--- config.mk ---
export PLATFORM = ihp-sg13g2
export DESIGN_NAME = sevenseg_scan_counter
export DESIGN_NICKNAME = d
export VERILOG_FILES = /design/src/rtl/sevenseg_scan_counter.sv
export SDC_FILE = /design/constraint.sdc
export NUM_CORES = 1
export LEC_CHECK = 0
export ABC_AREA = 0
export ABC_CLOCK_PERIOD_IN_PS = 3150
export BUFFER_PORTS_ARGS = -buffer_cell sg13g2_buf_2
export CELL_PAD_IN_SITES_DETAIL_PLACEMENT = 1
export CELL_PAD_IN_SITES_GLOBAL_PLACEMENT = 2
export CORE_MARGIN = 24
export CORE_UTILIZATION = 30
export CTS_CLUSTER_DIAMETER = 60
export CTS_CLUSTER_SIZE = 7
export DETAILED_ROUTE_END_ITERATION = 12
export HOLD_SLACK_MARGIN = 0.08
export PLACE_DENSITY = 0.72
export SYNTH_ARGS = -nofsm -noshare
export SYNTH_HDL_FRONTEND = slang
export SYNTH_SLANG_ARGS = --single-unit
--- constraint.sdc ---
create_clock -name clk -period 3.15 [get_ports clk]
set_input_delay 0.945 -clock clk [delete_from_list [all_inputs] [get_ports clk]]
set_output_delay 0.945 -clock clk [all_outputs]
set_load 0.03 [all_outputs]
--- src/rtl/sevenseg_scan_counter.sv ---
// ---------------------------------------------------------------------------
// sevenseg_scan_counter
//
// BCD up/down counter driving a multiplexed, common-scan seven-segment
// display. A free-running tick divider paces the count; a separate refresh
// divider walks a scan index across the digits. The selected digit is
// decoded (with optional leading-zero blanking) into registered outputs.
//
// Ports:
//   clk          : clock, rising edge
//   rst_n        : synchronous active-low reset
//   en           : count enable (ticks ignored while low)
//   up           : count direction, 1 = increment, 0 = decrement
//   load         : load strobe, takes priority over a tick
//   load_val     : BCD load value, digit 0 in [3:0]; digits > 9 load as 0
//   display      : segments {a,b,c,d,e,f,g}, active-low, registered
//   digit_select : one-hot active-high digit enable, registered
//   value        : current BCD count, registered
//   wrap         : one-cycle pulse when the count wraps around
// ---------------------------------------------------------------------------
module sevenseg_scan_counter #(
   parameter int DIGITS      = 4,
   parameter int REFRESH_DIV = 135000,
   parameter int TICK_DIV    = 2700000,
   parameter int BLANK_LZ    = 1
) (
   input  logic                  clk,
   input  logic                  rst_n,
   input  logic                  en,
   input  logic                  up,
   input  logic                  load,
   input  logic [4*DIGITS-1:0]   load_val,
   output logic [6:0]            display,
   output logic [DIGITS-1:0]     digit_select,
   output logic [4*DIGITS-1:0]   value,
   output logic                  wrap
);

   localparam int VW    = 4 * DIGITS;
   localparam int TW    = $clog2(TICK_DIV);
   localparam int RW    = $clog2(REFRESH_DIV);
   localparam int IDX_W = (DIGITS > 1) ? $clog2(DIGITS) : 1;

   localparam logic [IDX_W-1:0] LAST_IDX  = IDX_W'(DIGITS - 1);
   localparam logic [VW-1:0]    ALL_NINES = {DIGITS{4'h9}};

   function automatic logic [VW-1:0] bcd_sanitize(input logic [VW-1:0] v);
      logic [VW-1:0] r;
      r = v;
      for (int i = 0; i < DIGITS; i++) begin
         if (v[4*i +: 4] > 4'd9) r[4*i +: 4] = 4'd0;
      end
      return r;
   endfunction

   function automatic logic [VW-1:0] bcd_inc(input logic [VW-1:0] v);
      logic [VW-1:0] r;
      logic          c;
      logic [3:0]    d;
      r = v;
      c = 1'b1;
      for (int i = 0; i < DIGITS; i++) begin
         d = v[4*i +: 4];
         if (c) begin
            if (d == 4'd9) begin
               r[4*i +: 4] = 4'd0;
            end else begin
               r[4*i +: 4] = d + 4'd1;
               c = 1'b0;
            end
         end
      end
      return r;
   endfunction

   function automatic logic [VW-1:0] bcd_dec(input logic [VW-1:0] v);
      logic [VW-1:0] r;
      logic          b;
      logic [3:0]    d;
      r = v;
      b = 1'b1;
      for (int i = 0; i < DIGITS; i++) begin
         d = v[4*i +: 4];
         if (b) begin
            if (d == 4'd0) begin
               r[4*i +: 4] = 4'd9;
            end else begin
               r[4*i +: 4] = d - 4'd1;
               b = 1'b0;
            end
         end
      end
      return r;
   endfunction

   function automatic logic [6:0] seg_encode(input logic [3:0] d);
      logic [6:0] s;
      case (d)
         4'd0:    s = 7'b0000001;
         4'd1:    s = 7'b1001111;
         4'd2:    s = 7'b0010010;
         4'd3:    s = 7'b0000110;
         4'd4:    s = 7'b1001100;
         4'd5:    s = 7'b0100100;
         4'd6:    s = 7'b0100000;
         4'd7:    s = 7'b0001111;
         4'd8:    s = 7'b0000000;
         4'd9:    s = 7'b0000100;
         default: s = 7'b1111111;
      endcase
      return s;
   endfunction

   logic [TW-1:0]    tick_cnt;
   logic [RW-1:0]    ref_cnt;
   logic [IDX_W-1:0] scan_idx;
   logic             tick;
   logic             ref_tc;
   logic [VW-1:0]    shifted;
   logic             blank;
   logic [6:0]       disp_nxt;
   logic [DIGITS-1:0] sel_nxt;

   assign tick   = (tick_cnt == TW'(TICK_DIV - 1));
   assign ref_tc = (ref_cnt == RW'(REFRESH_DIV - 1));

   // ---- stage 0: dividers, scan index and the count register ----
   always_ff @(posedge clk) begin
      if (!rst_n) begin
         tick_cnt <= '0;
         ref_cnt  <= '0;
         scan_idx <= '0;
         value    <= '0;
         wrap     <= 1'b0;
      end else begin
         tick_cnt <= tick   ? '0 : tick_cnt + 1'b1;
         ref_cnt  <= ref_tc ? '0 : ref_cnt + 1'b1;
         if (ref_tc) scan_idx <= (scan_idx == LAST_IDX) ? '0 : scan_idx + 1'b1;
         wrap <= 1'b0;
         if (load) begin
            value <= bcd_sanitize(load_val);
         end else if (tick && en) begin
            if (up) begin
               value <= bcd_inc(value);
               wrap  <= (value == ALL_NINES);
            end else begin
               value <= bcd_dec(value);
               wrap  <= (value == '0);
            end
         end
      end
   end

   // Shifting the selected digit down to bit 0 also tells us whether it and
   // every higher digit are zero, which is exactly the leading-zero test.
   always_comb begin
      shifted  = value >> {scan_idx, 2'b00};
      blank    = (BLANK_LZ != 0) && (scan_idx != '0) && (shifted == '0);
      disp_nxt = blank ? 7'b1111111 : seg_encode(shifted[3:0]);
      sel_nxt  = DIGITS'(1) << scan_idx;
   end

   // ---- stage 1: registered display drive ----
   // Decoding from the whole registered count means a digit is never shown
   // mid-update; a new value appears at that digit's next refresh.
   always_ff @(posedge clk) begin
      if (!rst_n) begin
         display      <= 7'b1111111;
         digit_select <= '0;
      end else begin
         display      <= disp_nxt;
         digit_select <= sel_nxt;
      end
   end

endmodule

==> impl_metrics.py, run 1 <==
metrics = {
    "setup_path": {
        "reg2reg_from": "tick_cnt[0]",
        "cp.arrival_ps": 2110,
        "cp_num_buf_inv": 2,
        "path_delay_family": "simple AND/OR/NAND/NOR gates",
        "crit_chain": "buf_2, buf_1, and2_1, a21oi_1, nor2b_1, nand4_1, and2_1, mux2_1",
        "start_kind": "primary input",
        "reg2reg_depth": 7,
        "end_kind": "register",
        "r2r_end": "value[5]",
        "cp_num_cells": 8,
        "crit_slowest_cell": "nand4_1",
        "rrSetupSlack_ps": 1490,
        "cp.required_ps": 3320,
        "path_common_cell": "and2_1",
        "slowest_delay_ps": 250,
        "cp_max_fo": 8,
        "critPathKind": "primary input to register",
    },
    "worst_hold_path": {
        "holdPathEnd": "tick_cnt[0]",
        "holdCritStartpoint": "tick_cnt[0]",
        "min_delay_path_depth": 1,
        "hp-class": "register to register",
    },
    "global_routing": {
        "grt_max_degree": 17,
        "grt_pass1_vias": 3853,
        "grt_overflow": 0,
        "grt_util_all_layers_pct": 5.07,
        "antenna_found_initial": 0,
        "grt_first_pass_wirelength_um": 25000,
    },
    "floorplanning": {
        "die_h_um": 208,
        "die_area_sq_mm": 0.0434,
        "io_pins": 49,
        "core-area_sq_mm": 0.0248,
        "initial_core_util_pct": 31.1,
        "fp.dieW_um": 208,
        "tap_cells": 0,
        "rows": 41,
    },
    "detailed_routing": {
        "via_per_inst": 5.68,
        "drt-metal2-wl_um": 8800,
        "routed_wl_um": 15800,
        "wl_per_cell_um": 24.8,
        "detail-route-antenna-nets": 0,
        "wl_metal3_um": 6830,
        "vias": 3606,
        "metal4WireLength_um": 149,
        "drc": 0,
        "routed.top_layer": "Metal4",
        "drt_first_pass_iters": 4,
        "drtIter0Drc": 235,
    },
    "logic_synthesis": {
        "ys_seq_area_share_pct": 44.5,
        "synth_area_leaders": "dfrbpq_1 45%, nor2_1 6.5%, xor2_1 4.7%",
        "ys_types": 35,
        "synthFlopType": "dfrbpq_1",
        "synth_cells": 501,
        "syn_area_sq_mm": 0.00770,
        "yosysTopAreaCellShare_pct": 44.5,
        "synth_seq_cells": 70,
        "netlist.top_cell.by_area": "dfrbpq_1",
        "synthTopCellsByCount": "70 x dfrbpq_1, 69 x nor2_1, 28 x nand2_1",
        "syn_avg_cell_area_sq_um": 15.4,
        "yosysWarnings": 1,
        "synth_most_common_cell": "dfrbpq_1",
    },
    "sta": {
        "final.setup.worst_slack_ps": 1210,
        "max_slew_margin_pct": 86.7,
        "setup_viol": 0,
        "period_share_pct": 61.5,
        "fin_crit_ps": 1940,
        "slew_viol_final": 0,
        "drv_fanout": 1,
        "timing.fmax_ghz": 0.516,
        "setup-tns-final_ps": 0,
        "hold_ws_ps": 320,
        "worst-slew-pin-transition_ps": 334,
        "finalHoldViolCount": 0,
        "rsz0062_at_grt": "false",
        "skew_ps": 15.5,
    },
    "clock_network": {
        "cts_tree": "built",
        "ctsLongestPathBuffers": 2,
        "cts.sinks": 70,
        "cts_buffers": 17,
        "cts_root_buffer": "buf_8",
        "clk_latency_ps": 300,
        "cts_setup_buffers": 0,
        "clkTransAtPathRegs_ps": 30,
        "cts.htree.levels": 4,
        "hold_buffers": 0,
        "cts_resized": 0,
    },
    "placed_design": {
        "portBuffers": 48,
        "place_ws_ps": 926,
        "gp_congestion": 0.481,
        "placedCellCount": 608,
        "dpl.hpwl_um": 12400,
    },
    "flow_run": {
        "cap_violations": 0,
    },
    "final_layout": {
        "n_antenna_cell": 0,
        "area_delta_synth_final_pct": 20.9,
        "fillCellCount": 1797,
        "layout-drive-gt1-share_pct": 11.3,
        "layout.nets": 648,
        "final_cells": 635,
    },
    "power": {
        "power_density_mw_per_mm2": 269,
        "total_power_mw": 2.50,
        "vdd_drop_max_v": 0.00401,
        "leakage_nw": 947,
    },
    "run_status": {
        "outcome": "finished, violations left",
        "violations": "fanout limit",
    },
}
-- metal layers --
layer / track usage (%) / vias up
Metal2: 12.9 / 1610
Metal4: 0 / 0
Metal5: 0 / -
Metal3: 7.95 / 28
Metal1: - / 1968
-- placed cells by master (no fill, tap or decap), types with 22 or more instances in the layout --
cell type / instances
buf_2: 48
nor2_1: 69
nand2_1: 28
buf_1: 31
a21oi_1: 27
o21ai_1: 27
xor2_1: 25
nand3_1: 22
dfrbpq_1: 70
tiehi: 70
inv_1: 31
-- where the power goes --
part | internal, mW | total, mW | switching (mW)
clock | 0.769 | 1.09 | 0.320
combinational | 0.0623 | 0.171 | 0.109
sequential | 1.23 | 1.24 | 0.0160
total | 2.06 | 2.50 | 0.445
-- cells by family after synthesis --
group                  synth area share (%)
other                                0.0943
buffers and inverters                  6.06
AO/OA/AOI/OAI                          9.77
flip-flops                             44.5
AND/OR/NAND/NOR                        27.9
XOR/XNOR                               8.48
multiplexers                           3.16
-- stage by stage --
| step | util (%) | cell area [sq um] |
|---|---|---|
| floorplan | - | 8200 |
| global placement | 34.4 | 8510 |
| detailed placement | 34.4 | 8510 |
| CTS | 37.6 | 9310 |
| global route | 37.6 | 9310 |
| finish | 37.6 | 9310 |
-- how the worst max path moves through the flow --
stage,start,to
after floorplan,up,value[5]
final,up,value[11]
after CTS,up,value[11]
after detailed placement,up,value[11]
after global routing,up,value[10]
after global placement,en,value[5]
-- final cells by class --
class / instances / area, sq um / share of cell area, %
Clock buffer: 17 / 749 / 8.05
Clock inverter: 10 / 54.4 / 0.584
Inverter: 21 / 114 / 1.23
Multi-Input combinational cell: 368 / 3800 / 40.8
Sequential cell: 70 / 3430 / 36.8
Tie cell: 70 / 508 / 5.45
Timing Repair Buffer: 79 / 660 / 7.09
-- flip-flops by register name, indices dropped and copies added (netlist names) --
signal and count:
digit_select 4, display 7, ref_cnt 18, scan_idx 2, tick_cnt 22, value 16, wrap 1
Note: power is estimated with default switching activity, not from simulation.
==> run 2: changes to the inputs <==
--- a/config.mk
+++ b/config.mk
@@ -6,7 +6,7 @@
 export NUM_CORES = 1
 export LEC_CHECK = 0
 export ABC_AREA = 0
-export ABC_CLOCK_PERIOD_IN_PS = 3150
+export ABC_CLOCK_PERIOD_IN_PS = 1600
 export BUFFER_PORTS_ARGS = -buffer_cell sg13g2_buf_2
 export CELL_PAD_IN_SITES_DETAIL_PLACEMENT = 1
 export CELL_PAD_IN_SITES_GLOBAL_PLACEMENT = 2
@@ -16,7 +16,7 @@
 export CTS_CLUSTER_SIZE = 7
 export DETAILED_ROUTE_END_ITERATION = 12
 export HOLD_SLACK_MARGIN = 0.08
-export PLACE_DENSITY = 0.72
+export PLACE_DENSITY = 0.75
 export SYNTH_ARGS = -nofsm -noshare
 export SYNTH_HDL_FRONTEND = slang
 export SYNTH_SLANG_ARGS = --single-unit
==> constraint.sdc (replaced) <==
create_clock -name clk -period 1.6 [get_ports clk]
set_input_delay 0.48 -clock clk [delete_from_list [all_inputs] [get_ports clk]]
set_output_delay 0.48 -clock clk [all_outputs]
set_load 0.03 [all_outputs]
==> run 2 against run 1 <==
Effect of this change: the flow still finishes with violations (fanout limit); non-clock buffer count increased by 15; setup slack lost 1100 ps; total power grew 98%; sequential share of layout area decreased by 0.45 points; die area is the same; utilization increased by 0.47 points; cell count rose by 2.4%; critical path type is now register to output port; critical endpoint is now value[8]; highest routed layer unchanged.
==> impl_metrics.py, run 2 (synthesis gave the netlist of run 1 again) <==
metrics = {
    "run_status": {
        "outcome": "finished, violations left",
        "violations": "fanout limit",
    },
    "detailed_routing": {
        "wl_metal3_um": 6760,
        "drt-metal2-wl_um": 9200,
        "detail-route-antenna-nets": 0,
        "routed.top_layer": "Metal4",
        "drt_first_pass_iters": 4,
        "drc": 0,
        "routed_wl_um": 16100,
        "via_per_inst": 5.64,
        "wl_per_cell_um": 24.7,
        "metal4WireLength_um": 121,
        "vias": 3669,
        "drtIter0Drc": 216,
    },
    "global_routing": {
        "grt_overflow": 0,
        "antenna_found_initial": 0,
        "grt_first_pass_wirelength_um": 25900,
        "grt_util_all_layers_pct": 5.18,
        "grt_max_degree": 17,
        "grt_pass1_vias": 3975,
    },
    "final_layout": {
        "fillCellCount": 1806,
        "largest-register": "tick_cnt",
        "n_antenna_cell": 0,
        "layout.nets": 663,
        "layout-drive-gt1-share_pct": 11.7,
        "largest_reg_flops": 22,
        "final_cells": 650,
        "utilization_pct": 38.1,
        "final_cell_mix": "70 x dfrbpq_1, 70 x tiehi, 69 x nor2_1",
        "top_regs": "tick_cnt: 22 flops, ref_cnt: 18 flops, value: 16 flops",
        "area_delta_synth_final_pct": 22.5,
    },
    "clock_network": {
        "cts_tree": "built",
        "clk_latency_ps": 290,
        "cts_resized": 0,
        "clkTransAtPathRegs_ps": 30,
        "cts_root_buffer": "buf_8",
        "hold_buffers": 0,
        "cts.htree.levels": 4,
        "ctsLongestPathBuffers": 2,
        "cts_buffers": 17,
        "cts_setup_buffers": 0,
        "cts.sinks": 70,
    },
    "power": {
        "power_density_mw_per_mm2": 525,
        "vdd_drop_max_v": 0.00389,
        "power.clock.fraction_pct": 43.6,
        "power_frac_seq_pct": 49.5,
        "leakage_nw": 941,
        "p_comb_share_pct": 7.0,
        "swShare_pct": 18.0,
        "intPower_mw": 4.06,
        "p_switching_uw": 892,
    },
    "setup_path": {
        "end_kind": "output port",
        "rrSetupSlack_ps": 160,
        "reg2reg_from": "tick_cnt[0]",
        "cp.required_ps": 1120,
        "cp.arrival_ps": 970,
        "start_kind": "register",
        "critPathKind": "register to output port",
        "r2r_end": "value[13]",
        "reg2reg_depth": 7,
        "cp_max_fo": 8,
    },
    "sta": {
        "slew_viol_final": 0,
        "setup_viol": 0,
        "timing.fmax_ghz": 0.690,
        "worst-slew-pin-transition_ps": 236,
        "rsz0062_at_grt": "false",
        "drv_fanout": 1,
        "max_slew_margin_pct": 90.6,
        "setup-tns-final_ps": 0,
        "fin_crit_ps": 1450,
        "skew_ps": 5.50,
        "period_share_pct": 90.6,
        "finalHoldViolCount": 0,
    },
    "floorplanning": {
        "io_pins": 49,
        "die_h_um": 208,
        "fp.dieW_um": 208,
        "rows": 41,
        "tap_cells": 0,
        "die_area_sq_mm": 0.0434,
        "initial_core_util_pct": 31.1,
        "core-area_sq_mm": 0.0248,
    },
    "worst_hold_path": {
        "holdCritStartpoint": "tick_cnt[0]",
        "min_delay_path_depth": 1,
        "hp-class": "register to register",
        "holdPathEnd": "tick_cnt[0]",
    },
    "placed_design": {
        "portBuffers": 48,
        "gp_congestion": 0.482,
        "placedCellCount": 623,
        "dpl.hpwl_um": 12600,
    },
    "flow_run": {
        "cap_violations": 0,
    },
}
## run 2: cell types whose count changed in the layout (fill, tap and decap cells not counted), sizes merged
cell / before / now
buf: 96 / 111
## run 2: power groups by stage
stage | clock network [mW] | registers (mW) | logic (mW)
6_report | 2.16 | 2.45 | 0.346
5_1_grt | 2.29 | 2.45 | 0.390
4_1_cts | 2.21 | 2.45 | 0.349
3_5_place_dp | 0 | 2.47 | 0.347
3_3_place_gp | 0 | 2.47 | 0.341
2_1_floorplan | 0 | 2.48 | 0.209
## run 2: final cells by class
| cell class | count | area (sq um) | area share [%] |
|---|---|---|---|
| clock buffer | 17 | 749 | 7.95 |
| multi-input combinational | 368 | 3800 | 40.3 |
| inverter | 21 | 114 | 1.21 |
| sequential | 70 | 3430 | 36.4 |
| tie | 70 | 508 | 5.39 |
| clock inverter | 10 | 54.4 | 0.577 |
| timing repair buffer | 94 | 777 | 8.24 |
## run 2: critical path, stage by stage (launching register included)
cell and delay, ps:
dfrbpq_1 300, buf_1 210, buf_2 170
## run 2: how the worst max path moves through the flow
stage	to	cells past startpoint	start
6_report	value[8]	2	value[8]
5_1_grt	value[2]	6	tick_cnt[12]
4_1_cts	value[8]	2	value[8]
3_5_place_dp	value[13]	7	up
3_3_place_gp	value[13]	7	up
2_1_floorplan	value[5]	8	up
## run 2: per-stage QoR
step | worst slack, ps | area (sq um) | hold slack [ps] | total power, mW
floorplan | 202 | 8200 | 281 | 2.69
detailed placement | 20.2 | 8630 | 301 | 2.82
global route | 42.3 | 9430 | 334 | 5.13
CTS | 124 | 9430 | 310 | 5.01
global placement | 82.4 | 8630 | 302 | 2.81
finish | 150 | 9430 | 317 | 4.95
## run 2: per-layer routing
layer	vias up	GRT usage, %
Metal5	-	0
Metal4	0	0
Metal3	17	7.80
Metal2	1664	13.6
Metal1	1988	-
==> run 3: changes to the inputs <==
--- a/config.mk
+++ b/config.mk
@@ -10,13 +10,13 @@
 export BUFFER_PORTS_ARGS = -buffer_cell sg13g2_buf_2
 export CELL_PAD_IN_SITES_DETAIL_PLACEMENT = 1
 export CELL_PAD_IN_SITES_GLOBAL_PLACEMENT = 2
-export CORE_MARGIN = 24
-export CORE_UTILIZATION = 30
+export CORE_MARGIN = 20
+export CORE_UTILIZATION = 35
 export CTS_CLUSTER_DIAMETER = 60
 export CTS_CLUSTER_SIZE = 7
 export DETAILED_ROUTE_END_ITERATION = 12
 export HOLD_SLACK_MARGIN = 0.08
-export PLACE_DENSITY = 0.75
+export PLACE_DENSITY = 0.77
 export SYNTH_ARGS = -nofsm -noshare
 export SYNTH_HDL_FRONTEND = slang
 export SYNTH_SLANG_ARGS = --single-unit
==> run 3 against run 2 <==
Effect of this change: the run still ends with fanout limit unresolved; via count rose by 1.9%; setup slack got worse by 35 ps; global-route usage rose by 1.1 points; first-iteration DRC count fell by 34%; largest power group unchanged.
==> impl_metrics.py, run 3 (synthesis gave the netlist of run 1 again) <==
metrics = {
    "setup_path": {
        "cp.required_ps": 1120,
        "critPathKind": "register to output port",
        "reg2reg_from": "tick_cnt[0]",
        "critPathLaunch": "value[8]",
        "r2r_end": "value[13]",
        "cp.arrival_ps": 1010,
        "rrSetupSlack_ps": 180,
        "end_kind": "output port",
        "start_kind": "register",
        "cp_max_fo": 8,
        "reg2reg_depth": 7,
    },
    "worst_hold_path": {
        "min_delay_path_depth": 1,
        "hp-class": "register to register",
        "holdCritStartpoint": "ref_cnt[0]",
        "holdPathEnd": "ref_cnt[0]",
    },
    "floorplanning": {
        "fp.dieW_um": 188,
        "die_area_sq_mm": 0.0355,
        "initial_core_util_pct": 36.3,
        "die_h_um": 188,
        "tap_cells": 0,
        "rows": 38,
        "io_pins": 49,
        "core-area_sq_mm": 0.0212,
    },
    "sta": {
        "drv_fanout": 1,
        "period_share_pct": 92.8,
        "timing.fmax_ghz": 0.673,
        "setup-tns-final_ps": 0,
        "slew_viol_final": 0,
        "fin_crit_ps": 1490,
        "finalHoldViolCount": 0,
        "skew_ps": 16.8,
        "setup_viol": 0,
        "worst-slew-pin-transition_ps": 290,
        "max_slew_margin_pct": 88.4,
        "rsz0062_at_grt": "false",
    },
    "final_layout": {
        "largest_reg_flops": 22,
        "area_delta_synth_final_pct": 22.7,
        "layout.nets": 664,
        "final_cell_mix": "70 x dfrbpq_1, 70 x tiehi, 69 x nor2_1",
        "largest-register": "tick_cnt",
        "n_antenna_cell": 0,
        "utilization_pct": 44.5,
        "layout-drive-gt1-share_pct": 12.1,
        "top_regs": "tick_cnt: 22 flops, ref_cnt: 18 flops, value: 16 flops",
        "stdcell_area_sq_mm": 0.00945,
    },
    "clock_network": {
        "cts.sinks": 70,
        "cts_tree": "built",
        "cts_setup_buffers": 0,
        "clk_latency_ps": 310,
        "cts_buffers": 17,
        "clkTransAtPathRegs_ps": 30,
        "cts.htree.levels": 4,
        "cts_root_buffer": "buf_8",
        "ctsLongestPathBuffers": 2,
        "cts_resized": 0,
        "hold_buffers": 0,
    },
    "power": {
        "total_power_mw": 4.95,
        "vdd_drop_max_v": 0.00500,
        "power_density_mw_per_mm2": 523,
        "leakage_nw": 724,
    },
    "detailed_routing": {
        "via_per_inst": 5.74,
        "routed_wl_um": 15900,
        "vias": 3739,
        "drt-metal2-wl_um": 9170,
        "wl_per_cell_um": 24.4,
        "drtIter0Drc": 142,
        "drc": 0,
        "detail-route-antenna-nets": 0,
        "metal4WireLength_um": 255,
        "drt_first_pass_iters": 4,
        "wl_metal3_um": 6480,
    },
    "placed_design": {
        "gp_congestion": 0.521,
        "postPlaceCellArea_sq_mm": 0.00863,
        "portBuffers": 48,
        "dpl.hpwl_um": 12500,
    },
    "run_status": {
        "violations": "fanout limit",
        "outcome": "finished, violations left",
    },
    "global_routing": {
        "grt_max_degree": 17,
        "antenna_found_initial": 0,
        "grt_util_all_layers_pct": 6.25,
        "grt_first_pass_wirelength_um": 25700,
        "grt_pass1_vias": 3963,
        "grt_overflow": 0,
    },
    "flow_run": {
        "cap_violations": 0,
    },
}
## run 3: cell types whose count changed in the layout (fill, tap and decap cells not counted)
cell	change
buf_1	-1
nor4_2	+1
buf_2	+2
nor4_1	-1
## run 3: cell type report
type / instances / area, sq um
fillers: 1508 / 11800
multi-input cells: 368 / 3810
clock inverters: 10 / 54.4
repair buffers: 95 / 787
flip-flops and latches: 70 / 3430
tie cells: 70 / 508
clock buffers: 17 / 749
inverters: 21 / 114
## run 3: critical path, cell delays in order (launching register included)
cell      delay [ps]
dfrbpq_1         190
buf_1            180
buf_2            180
buf_2            150
## run 3: worst max path at each step
stage	to	slack, ps	depth (start not counted)
2_1_floorplan	value[5]	200	8
3_3_place_gp	value[14]	20	7
3_5_place_dp	value[13]	-40	7
4_1_cts	value[8]	40	3
5_1_grt	value[8]	10	3
6_report	value[8]	110	3
## run 3: power breakdown
group | switching [mW] | internal [mW] | total [mW]
combinational | 0.220 | 0.130 | 0.350
sequential | 0.0301 | 2.42 | 2.45
clock | 0.636 | 1.51 | 2.15
## run 3: layer usage
| layer | share of wire, % | vias up | global-route usage [%] |
|---|---|---|---|
| Metal1 | - | 1991 | - |
| Metal3 | 41 | 48 | 9.08 |
| Metal5 | 0 | - | 0 |
| Metal2 | 58 | 1700 | 16.7 |
| Metal4 | 1.6 | 0 | 0.100 |
## run 3: per-stage QoR
stage               setup slack (ps)  cells  hold WS, ps
floorplan                        202    570          281
global placement                16.1    624          303
detailed placement             -38.1    624          309
CTS                             41.8    651          318
global route                    10.5    651          337
finish                           115    651          321
